<file path="src/rtl/wfetch_pkg.sv">
// Shared types and constants for the weight fetch controller.
// Latency: none (types and constants only).
// Backpressure: not applicable.
package wfetch_pkg;

  localparam int WORD_W = 13;  // INT_BITS + FRC_BITS at default sizing
  localparam int ROWS   = 28;
  localparam int DEPTH  = 32;

  typedef logic [WORD_W-1:0]      weight_t;
  typedef weight_t [ROWS-1:0]     wvec_t;  // lane n sits at bits [n*WORD_W +: WORD_W]

  typedef enum logic [1:0] {
    IDLE,
    FETCH,
    DRAIN,
    DONE
  } state_t;

endpackage

</file>
<file path="src/rtl/wfetch_skid_fifo.sv">
// Two-entry skid FIFO holding {vector, index, last} captured from the ROM.
// Latency: a push is visible at the head on the next cycle.
// Backpressure: a push while full is dropped unless a pop happens in the same cycle.
module wfetch_skid_fifo #(
  parameter int W = 8
) (
  input  logic         clk,
  input  logic         rst,
  input  logic         push,
  input  logic         pop,
  input  logic [W-1:0] din,
  output logic [W-1:0] dout,
  output logic         full,
  output logic         empty
);

  logic [W-1:0] mem0, mem1;
  logic         rd_ptr, wr_ptr;
  logic [1:0]   cnt;
  logic         wr_en, rd_en;

  assign full  = (cnt == 2'd2);
  assign empty = (cnt == 2'd0);
  assign dout  = rd_ptr ? mem1 : mem0;
  assign wr_en = push && (!full || pop);
  assign rd_en = pop && !empty;

  // Storage and pointers; storage is cleared too so the head reads zero after reset.
  always_ff @(posedge clk) begin
    if (rst) begin
      mem0   <= '0;
      mem1   <= '0;
      rd_ptr <= 1'b0;
      wr_ptr <= 1'b0;
      cnt    <= 2'd0;
    end else begin
      if (wr_en) begin
        if (wr_ptr) mem1 <= din;
        else        mem0 <= din;
        wr_ptr <= ~wr_ptr;
      end
      if (rd_en) rd_ptr <= ~rd_ptr;
      cnt <= cnt + {1'b0, wr_en} - {1'b0, rd_en};
    end
  end

endmodule

</file>
<file path="src/rtl/weight_fetch_ctrl.sv">
// Streams len weight vectors out of a parallel ROM bank (registered read) through a 2-entry skid FIFO.
// Latency: start at cycle 0 -> rom_addr 0 at cycle 1 -> first w_valid at cycle 3, then one vector per cycle.
// Backpressure: w_ready low stalls address issue via occupancy credit; optional WFETCH_SIGNATURE_EN adds sig.
module weight_fetch_ctrl #(
  parameter int INT_BITS = 6,
  parameter int FRC_BITS = 7,
  parameter int ROWS     = 28,
  parameter int DEPTH    = 32
) (
  input  logic                                 clk,
  input  logic                                 rst,
  input  logic                                 start,
  input  logic [$clog2(DEPTH):0]               len,
  output logic                                 busy,
  output logic                                 done,
  output logic [$clog2(DEPTH)-1:0]             rom_addr,
  input  logic [ROWS*(INT_BITS+FRC_BITS)-1:0]  rom_dout,
  output logic                                 w_valid,
  input  logic                                 w_ready,
  output logic [ROWS*(INT_BITS+FRC_BITS)-1:0]  w_data,
  output logic [$clog2(DEPTH)-1:0]             w_index,
  output logic                                 w_last
`ifdef WFETCH_SIGNATURE_EN
  ,
  output logic [INT_BITS+FRC_BITS-1:0]         sig
`endif
);

  import wfetch_pkg::*;

  localparam int WW = INT_BITS + FRC_BITS;
  localparam int VW = ROWS * WW;
  localparam int AW = $clog2(DEPTH);
  localparam int LW = AW + 1;
  localparam int PW = VW + AW + 1;

  state_t         state;
  logic [LW-1:0]  len_q;
  logic [LW-1:0]  len_clamped;
  logic [LW-1:0]  issue_cnt;   // next address to issue
  logic [AW-1:0]  last_addr;   // most recently issued address
  logic           inf_vld;     // an address was issued last cycle; its data is on rom_dout now
  logic [AW-1:0]  inf_idx;
  logic           inf_last;

  logic [PW-1:0]  fifo_head;
  logic           fifo_full, fifo_empty;
  logic [1:0]     occ;
  logic [2:0]     pending;
  logic           pop, issue, issue_last;

  assign len_clamped = (len > LW'(DEPTH)) ? LW'(DEPTH) : len;

  assign w_valid = !fifo_empty;
  assign pop     = w_valid && w_ready;
  assign {w_data, w_index, w_last} = fifo_head;

  // Credit check: words already held or on their way, minus the one leaving now, must leave room.
  assign occ        = fifo_full ? 2'd2 : (fifo_empty ? 2'd0 : 2'd1);
  assign pending    = {1'b0, occ} + {2'b0, inf_vld} - {2'b0, pop};
  assign issue      = (state == FETCH) && (issue_cnt < len_q) && (pending < 3'd2);
  assign issue_last = issue && (issue_cnt == len_q - 1'b1);

  // The ROM registers its address, so the issued address is presented in the issue cycle itself.
  assign rom_addr = issue ? issue_cnt[AW-1:0] : last_addr;

  wfetch_skid_fifo #(.W(PW)) u_fifo (
    .clk   (clk),
    .rst   (rst),
    .push  (inf_vld),
    .pop   (pop),
    .din   ({rom_dout, inf_idx, inf_last}),
    .dout  (fifo_head),
    .full  (fifo_full),
    .empty (fifo_empty)
  );

  // Pass control FSM with registered busy/done, address counter and in-flight tag.
  always_ff @(posedge clk) begin
    if (rst) begin
      state     <= IDLE;
      busy      <= 1'b0;
      done      <= 1'b0;
      len_q     <= '0;
      issue_cnt <= '0;
      last_addr <= '0;
      inf_vld   <= 1'b0;
      inf_idx   <= '0;
      inf_last  <= 1'b0;
    end else begin
      inf_vld  <= issue;
      inf_idx  <= issue_cnt[AW-1:0];
      inf_last <= issue_last;
      if (issue) begin
        last_addr <= issue_cnt[AW-1:0];
        issue_cnt <= issue_cnt + 1'b1;
      end
      case (state)
        IDLE: begin
          if (start) begin
            len_q     <= len_clamped;
            issue_cnt <= '0;
            if (len_clamped == '0) begin
              state <= DONE;
              done  <= 1'b1;
            end else begin
              state <= FETCH;
              busy  <= 1'b1;
            end
          end
        end
        FETCH: begin
          if (issue_last) state <= DRAIN;
        end
        DRAIN: begin
          if (pop && w_last) begin
            state <= DONE;
            busy  <= 1'b0;
            done  <= 1'b1;
          end
        end
        DONE: begin
          state <= IDLE;
          done  <= 1'b0;
        end
        default: begin
          state <= IDLE;
          busy  <= 1'b0;
          done  <= 1'b0;
        end
      endcase
    end
  end

`ifdef WFETCH_SIGNATURE_EN
  logic [WW-1:0] lane_xor;

  // XOR of every lane of the vector currently at the FIFO head.
  always_comb begin
    lane_xor = '0;
    for (int r = 0; r < ROWS; r++) lane_xor = lane_xor ^ w_data[r*WW +: WW];
  end

  // Running signature over popped vectors; restarts with each accepted pass.
  always_ff @(posedge clk) begin
    if (rst)                          sig <= '0;
    else if (state == IDLE && start)  sig <= '0;
    else if (pop)                     sig <= sig ^ lane_xor;
  end
`endif

endmodule

</file>
<file path="config.mk">
export PLATFORM = ihp-sg13g2
export DESIGN_NAME = weight_fetch_ctrl
export DESIGN_NICKNAME = d
export VERILOG_FILES = /design/src/rtl/wfetch_pkg.sv /design/src/rtl/wfetch_skid_fifo.sv /design/src/rtl/weight_fetch_ctrl.sv
export SDC_FILE = /design/constraint.sdc
export NUM_CORES = 2
export LEC_CHECK = 0
export ABC_AREA = 1
export BUFFER_PORTS_ARGS = -buffer_cell sg13g2_buf_1
export CAP_MARGIN = 30
export CORE_MARGIN = 25
export CORE_UTILIZATION = 36
export CTS_BUF_LIST = sg13g2_buf_16
export CTS_CLUSTER_SIZE = 6
export DETAILED_ROUTE_END_ITERATION = 7
export HOLD_SLACK_MARGIN = 0.03
export PLACE_DENSITY = 0.54
export RECOVER_POWER = 100
export SLEW_MARGIN = 15
export SYNTH_ARGS = -nofsm -noshare
export SYNTH_HDL_FRONTEND = slang
export SYNTH_SLANG_ARGS = --single-unit
</file>
<file path="constraint.sdc">
create_clock -name clk -period 1.6 [get_ports clk]
set_input_delay 0.08 -clock clk [delete_from_list [all_inputs] [get_ports clk]]
set_output_delay 0.08 -clock clk [all_outputs]
set_load 0.02 [all_outputs]
</file>
Yosys cells after proc, flatten, opt, wreduce, memory -nomap -nowiden
Cells that the tools add are included.
W data, S select, Z words.
- register bits: 772
- bits in latches: 0
- RAM bits: 0
- ROM bits: 0
- input bits: 374
- output and inout port bits: 378
- word-level logic and storage cells: 77
- memories kept: 0
- add/subtract/negate cells: 6
- multipliers: 0
- divide/modulo/power cells: 0
- magnitude comparators: 3
- eq/ne operators: 10
- shift-type cells: 0
- mux-type cells: 21
- bitwise gates (word level): 2
- reduce and logical (&&, ||, !) cells: 21
- operator list (cell ; number):
    $mux W370 ; 1
    $mux W6 ; 4
    $mux W2 ; 5
    $ne A2 B2 Y1 const B ; 5
    $pmux W2 S4 ; 1
    $reduce_and A4 Y1 ; 2
    $logic_and A1 B1 Y1 ; 7
    $mux W1 ; 7
    $add A6 B1 Y6 const B ; 1
    $eq A2 B2 Y1 const B ; 3
    $eq A6 B6 Y1 ; 1
    $gt A6 B6 Y1 const B ; 1
    $logic_not A6 Y1 ; 1
    $lt A6 B6 Y1 ; 1
    $reduce_and A2 Y1 ; 3
    $sub A6 B1 Y6 const B ; 1
    $mux W5 ; 1
    $logic_not A2 Y1 ; 2
    $add A2 B1 Y3 ; 1
    $lt A3 B2 Y1 const B ; 1
    $pmux W1 S3 ; 1
    $reduce_and A3 Y1 ; 1
    $reduce_bool A3 Y1 ; 1
    $sub A3 B1 Y3 ; 1
    8 further kinds ; 10

Longest topological paths before layout
- depth after elaboration: 10
- gate-level depth with buffers: 14
- depth with buffers taken out: 14

By module
A second synthesis with hierarchy kept.
- cell total of the unflattened synthesis: 4249
- area, all modules: 69607.5 um2
- modules (own cells, without submodules) (module ; instances ; cells an instance ; area each (um2) ; sequential area each (um2)):
    wfetch_skid_fifo ; 1 ; 4075 ; 67004.0 ; 36447.7
    weight_fetch_ctrl ; 1 ; 174 ; 2603.6 ; 1371.7

Worst setup path before layout
No wires, ideal clock.
- path type: register to register
- start point: reg u_fifo.rd_ptr
- end point: reg state[1]
- setup time: 126 ps
- arrival time: 1040 ps
- data required time: 1474 ps
- setup slack: 433 ps
- cell stages (with the launch flop): 9
- path buffers: 1
- clock period less this slack: 1167 ps
- cell sequence: dfrbpq_1 > buf_2 > o21ai_1 > a21oi_1 > a21oi_2 > nor2b_1 > o21ai_1 > nand2b_1 > a21oi_1
- longest elaborated chain between the ends: 4
- ends and longest elaborated chain (element ; RTL line ; text):
    start, declared ; wfetch_skid_fifo.sv:18 ; logic rd_ptr, wr_ptr;
    start signal, assigned ; wfetch_skid_fifo.sv:42 ; if (rd_en) rd_ptr <= ~rd_ptr;
    $mux W370 ; wfetch_skid_fifo.sv:24 ; assign dout = rd_ptr ? mem1 : mem0;
    via w_last ; weight_fetch_ctrl.sv:22 ; output logic w_last
    $logic_and A1 B1 Y1 ; weight_fetch_ctrl.sv:116 ; if (pop && w_last) begin
    $ne A2 B2 Y1 (no source line) ; n/a ;
    $reduce_and A3 Y1 (no source line) ; n/a ;
    end signal, assigned ; weight_fetch_ctrl.sv:113 ; if (issue_last) state <= DRAIN;
    end signal, assigned ; weight_fetch_ctrl.sv:117 ; state <= DONE;
    end signal, assigned ; weight_fetch_ctrl.sv:123 ; state <= IDLE;
    end, declared ; weight_fetch_ctrl.sv:37 ; state_t state;
The timed path passes the listed nets, and every way through them passes these cells.
A chain may end at the register's enable or synchronous reset.

Final worst setup path
- start point: in w_ready
- end point: reg u_fifo.mem1[327]
- longest elaborated chain between the ends: 4
- ends and longest elaborated chain (element ; RTL line ; text):
    start, declared ; weight_fetch_ctrl.sv:19 ; input logic w_ready,
    $logic_and A1 B1 Y1 ; weight_fetch_ctrl.sv:55 ; assign pop = w_valid && w_ready;
    $logic_or A1 B1 Y1 ; wfetch_skid_fifo.sv:25 ; assign wr_en = push && (!full || pop);
    $logic_and A1 B1 Y1 ; wfetch_skid_fifo.sv:25 ;
    $reduce_and A2 Y1 (no source line) ; n/a ;
    end signal, assigned ; wfetch_skid_fifo.sv:38 ; if (wr_ptr) mem1 <= din;
    end, declared ; wfetch_skid_fifo.sv:17 ; logic [W-1:0] mem0, mem1;
No other way between the ends.

==> results.py <==
metrics = {
    "routing": {
        "routed_wl_um": 174000,
        "drtAntennaViolNets": 0,
        "drt-wirelength-per-cell_um": 26.4,
        "route.detailed.drc": 0,
        "drt_pass_1_iters": 5,
        "route.detailed.vias_per_inst": 5.23,
        "num_vias": 34497,
        "number_of_drc_markers_in_iteration_0": 1556,
    },
    "setup_path": {
        "slack_of_the_worst_reg_to_reg_path_ns": 0.08,
        "worstPathArrival_ns": 1.83,
        "timing_worst_setup_path_type": "in -> reg",
        "worst_setup_path_end_kind": "register",
        "worstPathMaxFanout": 8,
        "r2r.worst_path.cells": 11,
        "worst-endpoint-required_ns": 1.88,
        "start_kind": "input port",
        "rr_startpoint": "u_fifo.cnt[0]$_SDFF_PP0_",
        "r2r_end": "u_fifo.mem1[327]$_SDFFE_PP0P_",
    },
    "timing": {
        "max_freq_mhz": 647,
        "postLayoutSetupSlackWorst_ns": 0.0537,
        "timing_hold_violations_final": 0,
        "layout_min_cycle_time_ns": 1.55,
        "drv_fanout": 1,
        "tightestPinTransition_ns": 0.312,
        "slew_violations": 0,
        "unrepaired_setup_endpoints_after_global_routing": "true",
        "crit_share_post_route_pct": 96.6,
        "relSlewSlack_pct": 87.6,
        "finClkSkew_ns": 0.0134,
        "setup-violations-final": 0,
    },
    "outcome": {
        "status": "finished with violations",
        "failed_checks": "fanout limit",
    },
    "placement": {
        "gp_routability_congestion": 0.611,
        "detailedPlacementHpwl_um": 139000,
        "place_ws_ns": 0.158,
        "dp.cells": 6013,
        "buffer_ports.inserted": 751,
    },
    "yosys": {
        "flip_flop_and_latch_count_after_synthesis": 772,
        "seq_area_frac_synth_pct": 57.6,
        "synth_top_flop_cell": "sg13g2_dfrbpq_1",
        "yosys-top-cells-area": "sg13g2_dfrbpq_1 58%, sg13g2_o21ai_1 16%, sg13g2_a21oi_1 10%, sg13g2_inv_1 6.3%, sg13g2_nand2_1 4.3%",
        "synthDominantAreaCellType": "sg13g2_dfrbpq_1",
        "post_synth_inst_count": 4242,
        "syn-mean-instance-area_um2": 15.5,
        "synth_top_area_share_pct": 57.6,
        "yosysWarnings": 1,
        "post_synth_instance_area_um2": 65600,
        "synth.distinct_cells": 27,
    },
    "hold_path": {
        "hold_path.startpoint": "rom_dout[323]",
        "hold_class": "in -> reg",
        "hold-path-cell-count": 4,
        "worst_hold_path.endpoint": "u_fifo.mem1[329]$_SDFFE_PP0P_",
    },
    "global_route": {
        "globalRoute.totalOverflow": 0,
        "first_global_vias": 35591,
        "initial_antenna_violation_count": 0,
        "grt.total_usage_pct": 9.66,
        "global_route_wire_length_before_repair_um": 257000,
        "grt_start_max_net_pins": 17,
    },
    "floorplan": {
        "io_pins": 752,
        "die_w_um": 477,
        "chipHeight_um": 477,
        "design.core.area_um2": 180000,
        "floorplan.rows": 112,
        "start_util_pct": 36.4,
        "floorplan.tapcells": 0,
        "floorplan.die_area_um2": 228000,
    },
    "clock_tree": {
        "root_buffer": "sg13g2_buf_16",
        "clk_latency_worst_skew_pair_ns": 0.41,
        "number_of_cts_inserted_buffers": 178,
        "cts.reportedPaths.clkPinSlew_ns": 0.02,
        "cts_max_path_buffers": 4,
        "clock_sinks": 772,
        "cts_tree": "done",
        "cts-htree-levels": 5,
    },
    "power": {
        "ir_worst_vdd_v": 0.0202,
        "p_leak_uw": 5.99,
        "cell_pwr_density_nw_per_um2": 605,
    },
    "final_layout": {
        "multi_input_area_um2": 20700,
        "layout.cells.most_common_list": "1,123 x sg13g2_o21ai_1, 949 x sg13g2_buf_1, 772 x sg13g2_tiehi, 763 x sg13g2_dfrbpq_1, 759 x sg13g2_inv_1",
        "layout.filler_cells": 10146,
        "syn2layout_area_growth_pct": 45.3,
        "final-instance-count-excl-fill": 6598,
        "num-nets-final": 6971,
        "final_layout_size_suffix_gt1_share_pct": 9.90,
        "register_cell_area_after_layout_um2": 37800,
        "commonest_non_fill_non_tap_cell_in_the_layout": "sg13g2_o21ai_1",
    },
    "run": {
        "drv.max_cap_violation_count": 0,
    },
}
[through the flow]
stage / utilization, % / instance area (µm²) / TNS [ns] / power [µW] / hold slack (ns)
after floorplan: - / 71200 / 0 / 31500 / 0.179
after global placement: 43.8 / 79100 / 0 / 33800 / 0.255
after detailed placement: 43.8 / 79100 / 0 / 33800 / 0.256
after CTS: 52.1 / 94100 / -0.242 / 57800 / 0.102
after global routing: 52.8 / 95300 / -4.95 / 59500 / 0.116
final: 52.8 / 95300 / 0 / 57700 / 0.221
[kinds of logic (layout without fill, tap and decap cells)]
kind of cell | Yosys count | after routing | synth area share (%)
flip-flops | 772 | 772 | 57.6
XOR/XNOR | 1 | 1 | 0.0221
AND/OR/NAND/NOR | 470 | 470 | 5.36
AO/OA/AOI/OAI | 1882 | 1882 | 26.0
buffers and inverters | 1116 | 2700 | 10.9
other | 1 | 773 | 0.0111
[cell type report]
class / instances / share of cell area (%)
diodes: 1 / 0.00571
clock buffers: 179 / 8.52
clock inverters: 1 / 0.00761
inverters: 771 / 4.44
multi-input cells: 2353 / 21.7
flip-flops and latches: 772 / 39.7
tie cells: 772 / 5.88
repair buffers: 1749 / 19.7
[worst max path at each step]
stage,startpoint,end,slack (ns),cells past startpoint
floorplan,u_fifo.rd_ptr$_SDFFE_PP0P_,state[1]$_SDFFE_PP0P_,0.43,8
detailed placement,w_ready,u_fifo.mem1[260]$_SDFFE_PP0P_,0.16,10
CTS,u_fifo.rd_ptr$_SDFFE_PP0P_,w_data[112],-0.04,6
global placement,w_ready,u_fifo.mem0[10]$_SDFFE_PP0P_,0.17,12
global route,u_fifo.cnt[0]$_SDFF_PP0_,u_fifo.mem1[235]$_SDFFE_PP0P_,-0.07,11
finish,w_ready,u_fifo.mem1[327]$_SDFFE_PP0P_,0.05,13
[Yosys cell counts, drive strengths merged (3+ instances only)]
cell,instances
nand3,10
nand2,399
buf,345
dfrbpq,772
inv,771
nand2b,3
nor2,40
a21oi,755
nor3,11
nor2b,4
o21ai,1123
a22oi,4
[critical path, stage by stage]
cell	delay, ns
sg13g2_dlygate4sd3_1	0.37
sg13g2_buf_1	0.15
sg13g2_inv_8	0.04
sg13g2_nand3_1	0.05
sg13g2_nand2_1	0.08
sg13g2_buf_1	0.11
sg13g2_nor2_1	0.16
sg13g2_buf_8	0.15
sg13g2_buf_1	0.17
sg13g2_buf_1	0.12
sg13g2_buf_1	0.17
sg13g2_o21ai_1	0.10
sg13g2_a21oi_1	0.07
[layer usage]
metal	routed length (µm)	global-route usage [%]
Metal2	88400	22.6
Metal3	80500	16.3
Metal4	5380	0.293
Metal5	6	0
[state kept, by name (all words and copies together), names as in the netlist]
| register | cells |
|---|---|
| u_fifo.mem0 | 370 |
| u_fifo.mem1 | 370 |
| issue_cnt | 6 |
| len_q | 6 |
| inf_idx | 5 |
| last_addr | 5 |
| state | 2 |
| u_fifo.cnt | 2 |
| busy | 1 |
| done | 1 |
| inf_last | 1 |
| inf_vld | 1 |
| u_fifo.rd_ptr | 1 |
| u_fifo.wr_ptr | 1 |
[power breakdown]
part           internal (µW)  switching (µW)
Clock                  16200            6910
Combinational           2390            3890
Sequential             28000             228
[repair_timing]
action | 4_1_cts | 5_1_grt
hold buffers | 378 | 0
endpoints found under the hold margin | 747 | 0
setup buffers | 4 | 22
gates resized for setup | 223 | 239
setup endpoints to repair | 251 | 260
pin swaps | 35 | 45
(Power assumes the default switching activity.)
